<file path="config.mk">
export PLATFORM = asap7
export DESIGN_NAME = bnn_stream_controller
export DESIGN_NICKNAME = d
export VERILOG_FILES = /design/src/rtl/bnn_stream_controller.sv
export SDC_FILE = /design/constraint.sdc
export NUM_CORES = 1
export LEC_CHECK = 0
export ABC_AREA = 1
export BUFFER_PORTS_ARGS = -buffer_cell BUFx2_ASAP7_75t_R
export CAP_MARGIN = 20
export CORE_ASPECT_RATIO = 1.25
export CORE_MARGIN = 1
export CORE_UTILIZATION = 49
export CORNER = WC
export CTS_CLUSTER_DIAMETER = 40
export DETAILED_ROUTE_END_ITERATION = 6
export HOLD_SLACK_MARGIN = 3.0
export PLACE_DENSITY = 0.67
export SYNTH_ARGS = -nofsm -noshare
export SYNTH_HDL_FRONTEND = slang
export SYNTH_SLANG_ARGS = --single-unit
export TNS_END_PERCENT = 5
</file>
<file path="constraint.sdc">
# times in ps, capacitances in fF
create_clock -name clk -period 1674 [get_ports clk]
set_input_delay 167.4 -clock clk [delete_from_list [all_inputs] [get_ports clk]]
set_output_delay 167.4 -clock clk [all_outputs]
set_load 5 [all_outputs]
</file>
<file path="src/rtl/bnn_stream_controller.sv">
// Binary-weight (+/-1) stream sequencer for N parallel lanes between the line buffer and pooling stage.
// PASS mode forwards each weighted beat; ACC mode sums the frame and emits one saturated result per lane.
module bnn_stream_controller #(
    parameter int N  = 6,
    parameter int DW = 16,
    parameter int CW = 10
) (
    input  logic            clk,
    input  logic            rstn,
    input  logic            start,
    input  logic            mode,
    input  logic [CW-1:0]   frame_len,
    input  logic [N-1:0]    weight_en,
    input  logic [N-1:0]    weight_bit,
    input  logic [N*DW-1:0] din,
    input  logic            din_valid,
    output logic            din_ready,
    output logic [N*DW-1:0] dout,
    output logic [N-1:0]    ovalid,
    input  logic            dout_ready,
    output logic [N-1:0]    done,
    output logic            busy
);

    // state | meaning
    // IDLE  | waiting for start
    // RUN   | accepting input beats
    // OUT   | last beat taken, waiting for the output register to drain
    // FIN   | done pulse, back to IDLE next cycle
    typedef enum logic [1:0] {S_IDLE, S_RUN, S_OUT, S_FIN} state_t;

    localparam int AW = DW + CW + 1;

    state_t                r_state, w_next;
    logic                  r_mode;
    logic [CW-1:0]         r_len;
    logic [N-1:0]          r_mask;
    logic [CW-1:0]         r_cnt;
    logic                  r_full;
    logic [N*DW-1:0]       r_dout;
    logic signed [AW-1:0]  r_acc [N];
    logic signed [AW-1:0]  w_wt  [N];
    logic signed [AW-1:0]  w_sum [N];
    logic                  w_drain;
    logic                  w_accept;
    logic                  w_last;

    function automatic logic [DW-1:0] sat(input logic signed [AW-1:0] v);
        logic signed [AW-1:0] hi;
        logic signed [AW-1:0] lo;
        hi = {{(AW-DW+1){1'b0}}, {(DW-1){1'b1}}};
        lo = {{(AW-DW+1){1'b1}}, {(DW-1){1'b0}}};
        if (v > hi)
            return {1'b0, {(DW-1){1'b1}}};
        else if (v < lo)
            return {1'b1, {(DW-1){1'b0}}};
        else
            return v[DW-1:0];
    endfunction

    always_comb begin
        for (int i = 0; i < N; i++) begin
            w_wt[i]  = {{(AW-DW){din[i*DW+DW-1]}}, din[i*DW +: DW]};
            if (!weight_bit[i])
                w_wt[i] = -w_wt[i];
            w_sum[i] = r_acc[i] + w_wt[i];
        end
    end

    // An all-zero mask never raises ovalid, so the held beat is discarded instead of stalling forever.
    assign w_drain   = r_full && (dout_ready || (r_mask == '0));
    assign din_ready = (r_state == S_RUN) && (r_mode || !r_full || w_drain);
    assign w_accept  = din_valid && din_ready;
    assign w_last    = (r_cnt == r_len - CW'(1));

    assign dout   = r_dout;
    assign ovalid = r_full ? r_mask : '0;
    assign done   = (r_state == S_FIN) ? r_mask : '0;
    assign busy   = (r_state != S_IDLE);

    always_ff @(posedge clk or negedge rstn) begin
        if (!rstn)
            r_state <= S_IDLE;
        else
            r_state <= w_next;
    end

    always_comb begin
        w_next = r_state;
        case (r_state)
            S_IDLE: begin
                if (start)
                    w_next = (frame_len == '0) ? S_FIN : S_RUN;
            end
            S_RUN: begin
                if (w_accept && w_last)
                    w_next = S_OUT;
            end
            S_OUT: begin
                if (!r_full || w_drain)
                    w_next = S_FIN;
            end
            S_FIN:   w_next = S_IDLE;
            default: w_next = S_IDLE;
        endcase
    end

    always_ff @(posedge clk or negedge rstn) begin
        if (!rstn) begin
            r_mode <= 1'b0;
            r_len  <= '0;
            r_mask <= '0;
            r_cnt  <= '0;
            r_full <= 1'b0;
            r_dout <= '0;
            for (int i = 0; i < N; i++)
                r_acc[i] <= '0;
        end else if (r_state == S_IDLE && start) begin
            r_mode <= mode;
            r_len  <= frame_len;
            r_mask <= weight_en;
            r_cnt  <= '0;
            r_full <= 1'b0;
            for (int i = 0; i < N; i++)
                r_acc[i] <= '0;
        end else begin
            if (w_accept)
                r_cnt <= r_cnt + CW'(1);
            if (w_accept && r_mode) begin
                for (int i = 0; i < N; i++)
                    if (r_mask[i])
                        r_acc[i] <= w_sum[i];
            end
            // PASS loads every beat; ACC loads only the final sum (including the last beat).
            if (w_accept && (!r_mode || w_last)) begin
                r_full <= 1'b1;
                for (int i = 0; i < N; i++)
                    r_dout[i*DW +: DW] <= !r_mask[i] ? '0 :
                                          (r_mode ? sat(w_sum[i]) : sat(w_wt[i]));
            end else if (w_drain) begin
                r_full <= 1'b0;
            end
        end
    end

endmodule

</file>
; Word-level counts from Yosys, hierarchy flattened
; Cells that the tools add are included.
[word_totals]
word_cells = 156
out_inout_bits = 110
register_bits = 288
in_bits = 124
[op_classes]
eq_ne = 7
n_reduce_logical = 35
magnitude_cmp = 24
mux = 62
bitwise = 1
n_addsub = 14
[op_table]
columns = operator, count
row1 = $mux W16, 36
row2 = $gt A27 B16 Y1 const B, 12
row3 = $lt A27 B16 Y1 const B, 12
row4 = $mux W162, 2
row5 = $mux W27, 12
row6 = $add A27 B27 Y27, 6
row7 = $neg A16 Y27, 6
row8 = $mux W10, 2
row9 = $reduce_bool A2 Y1, 9
row10 = $reduce_and A2 Y1, 7
row11 = $mux W6, 2
row12 = $add A10 B1 Y10 const B, 1
row13 = $eq A10 B10 Y1, 1
row14 = $logic_not A10 Y1, 1
row15 = $sub A10 B1 Y10 const B, 1
row16 = $mux W2, 4
row17 = $pmux W2 S4, 1
row18 = $logic_and A1 B1 Y1, 7
row19 = $logic_not A6 Y1, 1
row20 = $logic_or A1 B1 Y1, 5
row21 = $eq A2 B2 Y1 const B, 2
row22 = $ne A2 B2 Y1 const B, 2
row23 = $mux W1, 3
row24 = $reduce_and A3 Y1, 1
row25 = other kinds (6), 7

; Longest topological paths before layout
; Gate-level depths: netlist of run 1.
[logic_depth]
word_depth = 9
ltp_mapped = 25
mapped_depth_nobuf = 23

; Least setup slack after synthesis of run 1
; OpenSTA, ideal clock, no wires.
[synth_path]
path_type = input-to-reg
startpoint = input weight_bit[1]
endpoint = register r_dout[21] (netlist: dout[21])
t_arrival_ps = 922.0
t_required_ps = 1637.5
setup_ps = 36.5
path_slack_ps = 715.5
n_path_buf = 3
cell_stages = 23
path_cell_list = BUFx3 -> INVx1 -> BUFx4f -> OAI21x1 -> AND2x2 -> AOI21x1 -> OAI21x1 -> NAND2x1 -> NOR2x1 -> INVx1 -> NOR2x1 -> INVx1 -> NOR2x1 -> NAND2x1 -> NAND2x1 -> XOR2x2 -> NOR2x1 -> NAND2x1 -> NOR3x1 -> OAI21x1 -> BUFx4f -> OAI21x1 -> NAND2x1
[synth_via]
elab_chain_len = 7
word_cells_on_any_way = 12
classes_between = 1 x add/sub / 4 x order compare / 7 x mux
[synth_rtl]
columns = element, line_no
row1 = "start, declared", 14  ; input logic [N-1:0] weight_bit,
row2 = $mux W27 (*), 64  ; if (!weight_bit[i])
row3 = $add A27 B27 Y27, 66  ; w_sum[i] = r_acc[i] + w_wt[i];
row4 = $lt A27 B16 Y1, 55  ; else if (v < lo)
row5 = $mux W16, 55
row6 = $mux W16, 53  ; if (v > hi)
row7 = $mux W16 (*), 139  ; (r_mode ? sat(w_sum[i]) : sat(w_wt[i]));
row8 = $mux W16 (*), 138  ; r_dout[i*DW +: DW] <= !r_mask[i] ? '0 :
row9 = "end signal, assigned by index", 138
row10 = "end, declared", 40  ; logic [N*DW-1:0] r_dout;
; Every way passes the cells marked *; elsewhere a longest branch is shown, timed or not.
; A chain may end at the register's enable or synchronous reset.

; Worst setup path in the final report of run 1
[layout_path]
startpoint = input din[32]
endpoint = register r_dout[33] (netlist: dout[33])
[layout_via]
elab_chain_len = 8
word_cells_on_any_way = 13
classes_between = 2 x add/sub / 4 x order compare / 7 x mux
[layout_rtl]
columns = element, line_no
row1 = "start, declared", 15  ; input logic [N*DW-1:0] din,
row2 = $neg A16 Y27, 65  ; w_wt[i] = -w_wt[i];
row3 = $mux W27 (*), 64
row4 = $add A27 B27 Y27, 66
row5 = $lt A27 B16 Y1, 55
row6 = $mux W16, 55
row7 = $mux W16, 53
row8 = $mux W16 (*), 139
row9 = $mux W16 (*), 138
; Marked as above.

==> run_results.csv, run 1 <==
group,metric,value,unit
sta,setup_violations,0,
global_routing,m3_usage,27.8,%
sta,finalCritPeriodShare,63.2,%
clocking,cts.htree.levels,1,
sta,hold_violations,0,
worst_setup_path,crit_path_start,"din[32]",
sta,worstMarginPinSlew,270,ps
sta,finClkSkew,13.2,ps
worst_setup_path,cpPeakStageDelay,100,ps
global_routing,global_route.usage.m4,1.93,%
worst_setup_path,worstPathArrival,1154,ps
worst_setup_path,path_max_fanout,24,
flow_run,maxCapViolCount,0,
power,p_total,1.45,mW
sta,tns,0,ps
global_routing,m2_usage,25.2,%
power,p_sw,759,uW
synthesis,async_flop_share,100,%
power,internal-power,681,uW
sta,fin_crit,1057,ps
sta,worst_slack,617,ps
final_layout,diodes,0,
clocking,hold_buffers,0,
power,ir_drop,0.887,mV
clocking,cts_root_buf,"BUFx8",
synthesis,synth.ff_latch_count,288,
worst_setup_path,worstPathRequired,1770,ps
placement,port_buffers,233,
power,power_density,2740,mW/mm2
final_layout,synthToLayoutAreaGrowth,6.61,%
final_layout,fin_area,527,um2
drt,drc_errors,0,
die,io_pins,234,
placement,place_congestion,0.604,
sta,rsz0062_at_grt,"no",
sta,holdWs,45.7,ps
synthesis,yosys.area.top_type_share,22.1,%
power,combPwrFrac,71.7,%
worst_setup_path,critical_path_class,"input pin to register",
drt,routedWlPerCell,2.21,um
die,fp.dieArea,0.00114,mm2
global_routing,grt_max_degree,78,
worst_setup_path,r2r_start,"r_mask[4]",
power,clkPwrFrac,9.4,%
placement,dp_hpwl,9020,um
placement,dp_cells,5045,
global_routing,grtUsageTotal,11.8,%
worst_setup_path,critPathCaptureType,"register",
worst_setup_path,cp_cell_sequence,"BUFx2, NOR2x2, NAND2x2, NOR2x2, NAND2x2, OAI21x1, AOI21x1, BUFx2, XOR2x2, INVx3, NAND2x2, NOR2x1, NAND2x1, AOI21x1, OA21x2, OR3x1, XOR2x2, OAI21x1, BUFx2, NOR2x1, OAI21x1",
drt,final_antenna_net_count,0,
worst_setup_path,cp_num_buf_inv,4,
synthesis,synth_area_leaders,"DFFASRHQNx1, NAND2x1, OAI21x1",
drt,vias_per_cell,7.15,
clocking,clock-sinks,288,
global_routing,first_global_vias,33831,
final_layout,finish.utilization,52.5,%
synthesis,syn_avg_cell_area,0.113,um2
worst_setup_path,r2r_cells,15,
drt,via_count,36294,
worst_setup_path,cpLargestDelayFamily,"simple AND/OR/NAND/NOR gates",
synthesis,synthFlopType,"DFFASRHQNx1",
die,core.rowCount,131,
synthesis,yosysSeqAreaShare,22.1,%
hold_path,hold_class,"input pin to async pin",
final_layout,nNetsFinal,4869,
die,core_area,0.00100,mm2
worst_setup_path,start_kind,"input pin",
synthesis,yosysUniqueCellTypes,39,
clocking,cts-resized-gates,0,
global_routing,grt.busiest_layer,"M3",
clocking,cts_made_buffers,20,
die,die_width,30.4,um
synthesis,synth_area,494,um2
worst_setup_path,r2r_setup_slack,737,ps
final_layout,layout.cells.non_filler,5077,
drt,wirelength,11200,um
power,p_leak,5230,nW
synthesis,synth_top_area_cell,"DFFASRHQNx1",
power,p_seq_share,19.0,%
clocking,clk_path_buf_depth,3,
worst_setup_path,rr_endpoint,"dout[0]",
die,initial_core_util,49.3,%
sta,slew_headroom,15.6,%
die,die_y,37.5,um
placement,dpl-instance-area,519,um2
final_layout,drive_above_1_share,18.0,%
final_layout,nFillCells,5701,
clocking,clk_latency,136,ps
sta,slew_violations,0,
clocking,cts_tree,"built",
placement,pre_cts_slack,485,ps
status,status,"finished, final reports clean",
clocking,cts_setup_buffers,0,
synthesis,netlist_instances,4378,
drt,dr.pass1.iters,5,
global_routing,grt_pass1_wl,17500,um
worst_setup_path,critical-path-slowest-cell,"XOR2x2",
synthesis,ys_warn_count,1,
sta,max_freq,946,MHz
global_routing,grt.overflow.total,0,
clocking,path_clk_slew,22,ps
drt,drt_iter0_drc,509,
power,switching_share,52.5,%
## Yosys cell counts (all sizes together), types with 10 or more instances
cell type / number
NAND2: 669
OA21: 115
XOR2: 232
AO21: 150
NAND3: 94
OAI21: 428
AOI21: 374
XNOR2: 36
DFFASRHQN: 288
BUF: 221
OR3: 11
INV: 809
OAI22: 64
AND2: 114
NOR3: 33
AND3: 54
AO32: 102
MAJ: 12
OR2: 10
NOR2: 529
## cell usage in the layout (no fill, tap or decap), drive strengths merged, types with 3 or more instances in the layout
cell type,n
INV,811
AOI21,374
AND2,114
OAI21,428
XNOR2,36
NOR3,33
AND3,54
MAJ,12
OR3,11
AO32,102
NAND3,94
AND4,8
AO21,150
OA21,115
TIEHI,288
NAND2,669
OAI22,64
NOR2,529
XOR2,232
OR2,10
DFFASRHQN,288
AOI211,7
FA,6
BUF,303
AO22,3
## worst register-to-register path, stage by stage, from the launching register on
cell and delay, ps:
DFFASRHQNx1 148, AND4x1 64, AND3x1 46, NOR3x1 29, AOI21x1 42, AND2x2 42, INVx1 15, OR5x1 69
NOR2x1 21, NAND2x1 21, OAI21x1 14, BUFx5 78, INVx4 102, BUFx5 100, NAND2x1 106, OAI21x1 26
## cell families (layout without fill, tap and decap cells)
kind of cell | count (synthesis) | after routing | share of synthesized area [%]
and+or+nand+nor | 1525 | 1525 | 29.1
buffers and inverters | 1030 | 1114 | 10.8
AOI/OAI and AO/OA | 1248 | 1248 | 28.7
other | 1 | 288 | 0.00885
DFF | 288 | 288 | 22.1
adders and majority gates | 18 | 18 | 0.566
xor gates and xnor gates | 268 | 268 | 8.70
## power groups by stage
stage / Clock [mW] / Sequential, mW / Combinational [mW]
detailed placement: 0 / 0.277 / 1.04
floorplan: 0 / 0.268 / 0.923
CTS: 0.138 / 0.274 / 1.04
global route: 0.144 / 0.279 / 1.09
global placement: 0 / 0.277 / 1.03
finish: 0.136 / 0.274 / 1.04
## state kept, by name, indices dropped and copies added, names as in the netlist
signal / count
dout: 96
r_acc: 162
r_cnt: 10
r_full: 1
r_len: 10
r_mask: 6
r_mode: 1
r_state: 2
## area by class of cell
cell class | count | area (um2) | area share (%)
timing repair buffer | 273 | 20.4 | 3.86
clock buffer | 30 | 7.73 | 1.47
clock inverter | 2 | 0.146 | 0.0277
sequential | 288 | 109 | 20.7
tie | 288 | 12.6 | 2.39
inverter | 809 | 35.6 | 6.76
tap | 328 | 9.56 | 1.82
multi-input combinational | 3059 | 332 | 63.0
## per-layer routing
metal  vias to the layer above  share of wire [%]  wire (um)
M1                       14290                  -          -
M2                       20213                 35       3930
M3                        1573                 55       6210
M4                         214                7.8        878
M5                           4                2.0        221
M6                           0                  0          0
M7                           -                  0          0
## worst max path at each step
stage,to,depth (start not counted)
detailed placement,dout[26],22
global placement,dout[24],22
floorplan,dout[21],23
finish,dout[33],21
global route,dout[23],22
CTS,dout[23],22
No activity file was read; power rests on OpenSTA's default activity.
==> inputs of run 2 (changes only) <==
Settings changed: PLACE_DENSITY 0.67 to 0.69.
Clock period 1674 ps to 850 ps, I/O delays scaled along.
==> run 2 against run 1 <==
Net effect: cell count rose by 8.3%; die area did not move; cell area rose by 6.6%; clock-buffer cell count fell by 1; clock power rose by 100%; register-to-register slack got worse by 700 ps; total power rose by 110%; critical path depth fell by 15.
==> run_results.csv, run 2 (synthesis results as in run 1) <==
group,metric,value,unit
die,initial_core_util,49.3,%
die,io_pins,234,
hold_path,min_from,"frame_len[3]",
drt,wirelength,11800,um
final_layout,nFillCells,5727,
final_layout,synthToLayoutAreaGrowth,13.7,%
placement,port_buffers,233,
sta,hold_violations,0,
sta,slew_headroom,9.88,%
drt,route.m4.wl,1030,um
sta,max_freq,1230,MHz
worst_setup_path,cpPeakStageDelay,182,ps
final_layout,nNetsFinal,5284,
drt,dr.pass1.iters,6,
sta,setup_violations,0,
die,core.rowCount,131,
clocking,cts_tree,"built",
die,fp.dieArea,0.00114,mm2
clocking,path_clk_slew,24,ps
worst_setup_path,cp_num_buf_inv,2,
clocking,cts_root_buf,"BUFx8",
clocking,clk_latency,135,ps
drt,route.m3.wl,6460,um
clocking,cts_setup_buffers,0,
global_routing,grtUsageTotal,12.4,%
worst_setup_path,worstPathArrival,927,ps
final_layout,diodes,0,
final_layout,final_cell_mix,"INVx1, NAND2x1, BUFx2, NOR2x1, OAI21x1",
placement,place_congestion,0.620,
global_routing,grt_pass1_wl,18400,um
drt,drt_iter0_drc,489,
power,p_leak,5860,nW
final_layout,multi_input_area,332,um2
worst_setup_path,critical-path-slowest-cell,"INVx1",
final_layout,largest_register_ffs,162,
sta,fin_crit,816,ps
sta,finClkSkew,14.0,ps
clocking,clock-sinks,288,
worst_setup_path,r2r_start,"r_mode",
worst_setup_path,worstPathRequired,961,ps
sta,finalCritPeriodShare,96.0,%
drt,drt-m2-wl,4170,um
worst_setup_path,critPathCaptureType,"register",
clocking,hold_buffers,26,
sta,rsz0062_at_grt,"no",
final_layout,fin_area,562,um2
worst_setup_path,cp_cell_sequence,"INVx2, AND3x1, AND2x2, NOR2x1, INVx1, OAI22x1",
global_routing,grt.overflow.total,0,
final_layout,layout.cells.non_filler,5496,
worst_setup_path,start_kind,"register",
die,core_area,0.00100,mm2
worst_setup_path,cpLargestDelayFamily,"simple AND/OR/NAND/NOR gates",
worst_setup_path,path_max_fanout,16,
die,die_width,30.4,um
sta,slew_violations,0,
clocking,cts.htree.levels,1,
sta,tns,0,ps
worst_setup_path,crit_path_start,"r_mode",
drt,via_count,38597,
drt,drc_errors,0,
final_layout,regMostFlops,"r_acc",
hold_path,hold_class,"input pin to register",
clocking,clk_path_buf_depth,3,
global_routing,grt_max_degree,56,
worst_setup_path,critical_path_class,"register to register",
placement,dp_hpwl,9680,um
placement,pre_cts_slack,-26.4,ps
flow_run,maxCapViolCount,0,
sta,worst_slack,33.9,ps
drt,vias_per_cell,7.02,
placement,dp_cells,5427,
power,power_density,5350,mW/mm2
global_routing,first_global_vias,35478,
power,ir_drop,2.49,mV
final_layout,drive_above_1_share,24.7,%
placement,dpl-instance-area,551,um2
final_layout,finish.utilization,56.0,%
final_layout,seqCellArea,109,um2
drt,routedWlPerCell,2.15,um
drt,final_antenna_net_count,0,
sta,worstMarginPinSlew,288,ps
final_layout,layout_commonest_cell,"INVx1",
clocking,cts_made_buffers,20,
status,status,"finished, final reports clean",
die,die_y,37.5,um
-- run 2: changes by cell type in the layout (fill, tap and decap cells not counted), moves of 2 or more --
cell / previous run / this run
BUFx2: 264 / 610
BUFx6f: 0 / 47
BUFx3: 3 / 27
BUFx5: 7 / 3
NOR2x1: 522 / 519
NOR2x2: 7 / 10
BUFx10: 2 / 4
INVx1: 798 / 796
INVx4: 1 / 3
-- run 2: final timing paths --
check	cells after the start	to	slack, ps
worst max-delay path	6	r_acc[149]	34
worst min-delay path	3	r_len[3]	13
worst max register to register	6	r_acc[149]	34
worst min register to register	1	r_acc[109]	83
max in group asynchronous	3	dout[39]	711
min in group asynchronous	3	dout[71]	33
-- run 2: worst reg2reg max path: stages (launching register included) --
cell and delay (ps):
DFFASRHQNx1 149, INVx2 89, AND3x1 147, AND2x2 87
NOR2x1 79, INVx1 185, OAI22x1 58
-- run 2: routing by layer --
layer,global-route usage [%],vias to the layer above,share of wire [%]
M5,1.31,0,1.5
M6,0,0,0
M1,-,15124,-
M4,1.65,185,8.7
M2,27.5,21443,35
M3,28.9,1845,55
M7,0,-,0
-- run 2: area by class of cell --
type,count,share of cell area [%]
clock buffers,29,1.37
clock inverters,7,0.122
inverters,809,6.34
multi-input cells,3059,59.1
flip-flops and latches,288,19.4
well taps,328,1.70
tie cells,288,2.24
repair buffers,688,9.67
-- run 2: power by group --
part,internal (mW),switching [mW]
logic,0.859,1.33
registers,0.440,0.0922
clock network,0.152,0.126
-- run 2: per-stage QoR --
stage / power [mW] / hold WS [ps]
floorplan: 2.34 / 56.8
global placement: 2.71 / 82.2
detailed placement: 2.72 / 82.5
CTS: 3.01 / 3.04
global route: 3.13 / 4.00
finish: 3.00 / 13.0
==> inputs of run 3 (changes only) <==
Settings changed: PLACE_DENSITY 0.69 to 0.8.
==> run 3 against run 2 <==
Net effect: register-to-register slack about the same; hold slack worse by 1.8 ps; via count down 0.64%; setup slack worse by 0.063 ps; cell area down 2.0%; clock-buffer cell count down 9; maximum frequency about the same; die area unchanged; sequential share of layout area up 0.40 points; largest cell class unchanged.
==> run_results.csv, run 3 (synthesis results as in run 1) <==
group,metric,value,unit
status,status,"finished, final reports clean",
power,power_density,5310,mW/mm2
die,core_area,0.00100,mm2
die,die_width,30.4,um
worst_setup_path,worstPathRequired,946,ps
power,p_sw,1.54,mW
sta,finClkSkew,16.6,ps
placement,port_buffers,233,
hold_path,hold_end,"r_mask[5]",
clocking,cts_made_buffers,19,
die,die_y,37.5,um
global_routing,grtUsageTotal,12.1,%
final_layout,fin_area,550,um2
hold_path,min_from,"weight_en[5]",
sta,worstMarginPinSlew,269,ps
sta,worst_slack,33.9,ps
flow_run,maxCapViolCount,0,
worst_setup_path,path_max_fanout,21,
power,internal-power,1.38,mW
worst_setup_path,r2r_setup_slack,34,ps
drt,routedWlPerCell,2.16,um
sta,setup_violations,0,
sta,hold_violations,0,
drt,final_antenna_net_count,0,
sta,max_freq,1230,MHz
final_layout,multi_input_area,332,um2
placement,dpl-instance-area,540,um2
clocking,clock-sinks,288,
placement,dp_cells,5291,
drt,dr.pass1.iters,4,
worst_setup_path,worstPathArrival,913,ps
die,io_pins,234,
global_routing,grt_max_degree,72,
clocking,cts.htree.levels,1,
sta,holdWs,11.3,ps
global_routing,grt.overflow.total,0,
power,switching_share,52.6,%
power,clkPwrFrac,8.6,%
final_layout,drive_above_1_share,22.7,%
power,p_total,2.92,mW
drt,via_count,38350,
clocking,clk_path_buf_depth,3,
sta,rsz0062_at_grt,"no",
power,p_leak,5640,nW
clocking,path_clk_slew,25,ps
final_layout,final_cell_mix,"INVx1, NAND2x1, NOR2x1, BUFx2, OAI21x1",
sta,finalCritPeriodShare,96.0,%
placement,dp_hpwl,9440,um
clocking,cts_setup_buffers,0,
worst_setup_path,critical_path_class,"register to register",
global_routing,first_global_vias,35712,
placement,pre_cts_slack,-29.4,ps
worst_setup_path,r2r_start,"r_len[2]",
sta,fin_crit,816,ps
drt,vias_per_cell,7.16,
power,combPwrFrac,73.2,%
drt,wirelength,11600,um
final_layout,largest_register_ffs,162,
global_routing,grt_pass1_wl,18000,um
die,core.rowCount,131,
clocking,cts_tree,"built",
final_layout,seqCellArea,109,um2
placement,place_congestion,0.630,
final_layout,layout_commonest_cell,"INVx1",
final_layout,layout.cells.non_filler,5358,
hold_path,hold_depth,3,
final_layout,nFillCells,5110,
sta,slew_violations,0,
clocking,cts_root_buf,"BUFx8",
drt,drt_iter0_drc,596,
worst_setup_path,r2r_cells,12,
final_layout,synthToLayoutAreaGrowth,11.4,%
worst_setup_path,critPathCaptureType,"register",
worst_setup_path,start_kind,"register",
die,fp.dieArea,0.00114,mm2
sta,slew_headroom,16.0,%
worst_setup_path,rr_endpoint,"dout[95]",
final_layout,diodes,0,
power,ir_drop,1.86,mV
power,p_seq_share,18.2,%
final_layout,nNetsFinal,5147,
clocking,clk_latency,137,ps
hold_path,hold_class,"input pin to register",
drt,drc_errors,0,
die,initial_core_util,49.3,%
final_layout,regMostFlops,"r_acc",
[run 3: changes by cell type in the layout (fill, tap and decap cells not counted), sizes merged]
cell,previous run,this run
BUF,717,572
INV,816,821
CKINVDC,0,2
[run 3: power by group through the flow]
stage                     combinational (mW)  clock [mW]  sequential [mW]
after floorplan                         1.81           0            0.528
after global placement                  2.11           0            0.535
after detailed placement                2.12           0            0.537
after CTS                               2.13       0.257            0.532
after global routing                    2.24       0.268            0.539
final                                   2.14       0.252            0.531
[run 3: worst max path at each step]
stage | start | end | slack [ps] | depth (start not counted)
5_1_grt | r_len[2] | dout[57] | 2 | 13
4_1_cts | r_len[2] | dout[8] | 13 | 15
3_3_place_gp | din[48] | dout[52] | -18 | 25
3_5_place_dp | din[48] | dout[49] | -29 | 25
2_1_floorplan | din[32] | dout[41] | -7 | 23
6_report | r_len[2] | dout[95] | 34 | 12
[run 3: layout make-up]
type	instances	area share (%)
tap	328	1.74
timing repair buffer	552	7.92
sequential	288	19.8
clock inverter	14	0.336
tie	288	2.29
clock buffer	20	1.07
multi-input combinational	3059	60.3
inverter	809	6.48
[run 3: per-stage QoR]
step / setup TNS, ps / util [%]
final: 0 / 54.9
after CTS: 0 / 54.9
after global placement: -537 / 53.9
after detailed placement: -1368 / 53.9
after global routing: 0 / 54.9
after floorplan: -171 / -
[run 3: routing by layer]
layer  global-route usage, %  wire [um]  share of wire (%)
M2                      25.6       3740                 32
M3                      28.3       6330                 55
M4                      2.06       1220                 11
M5                      1.90        265                2.3
M6                         0          0                  0
M7                         0          0                  0
[run 3: critical path, stage by stage (launching register included)]
cell         delay (ps)
DFFASRHQNx1         104
AND3x1               66
AND3x1               67
AND3x1               58
XOR2x2               48
XOR2x2               49
NOR2x1               18
NAND2x1              28
OAI21x1              51
BUFx5                69
INVx4                62
BUFx2                89
AO22x1               56
[run 3: what timing repair did]
item,4_1_cts,5_1_grt
hold endpoints to repair,67,1
setup endpoints to repair,0,4
hold buffers,32,1
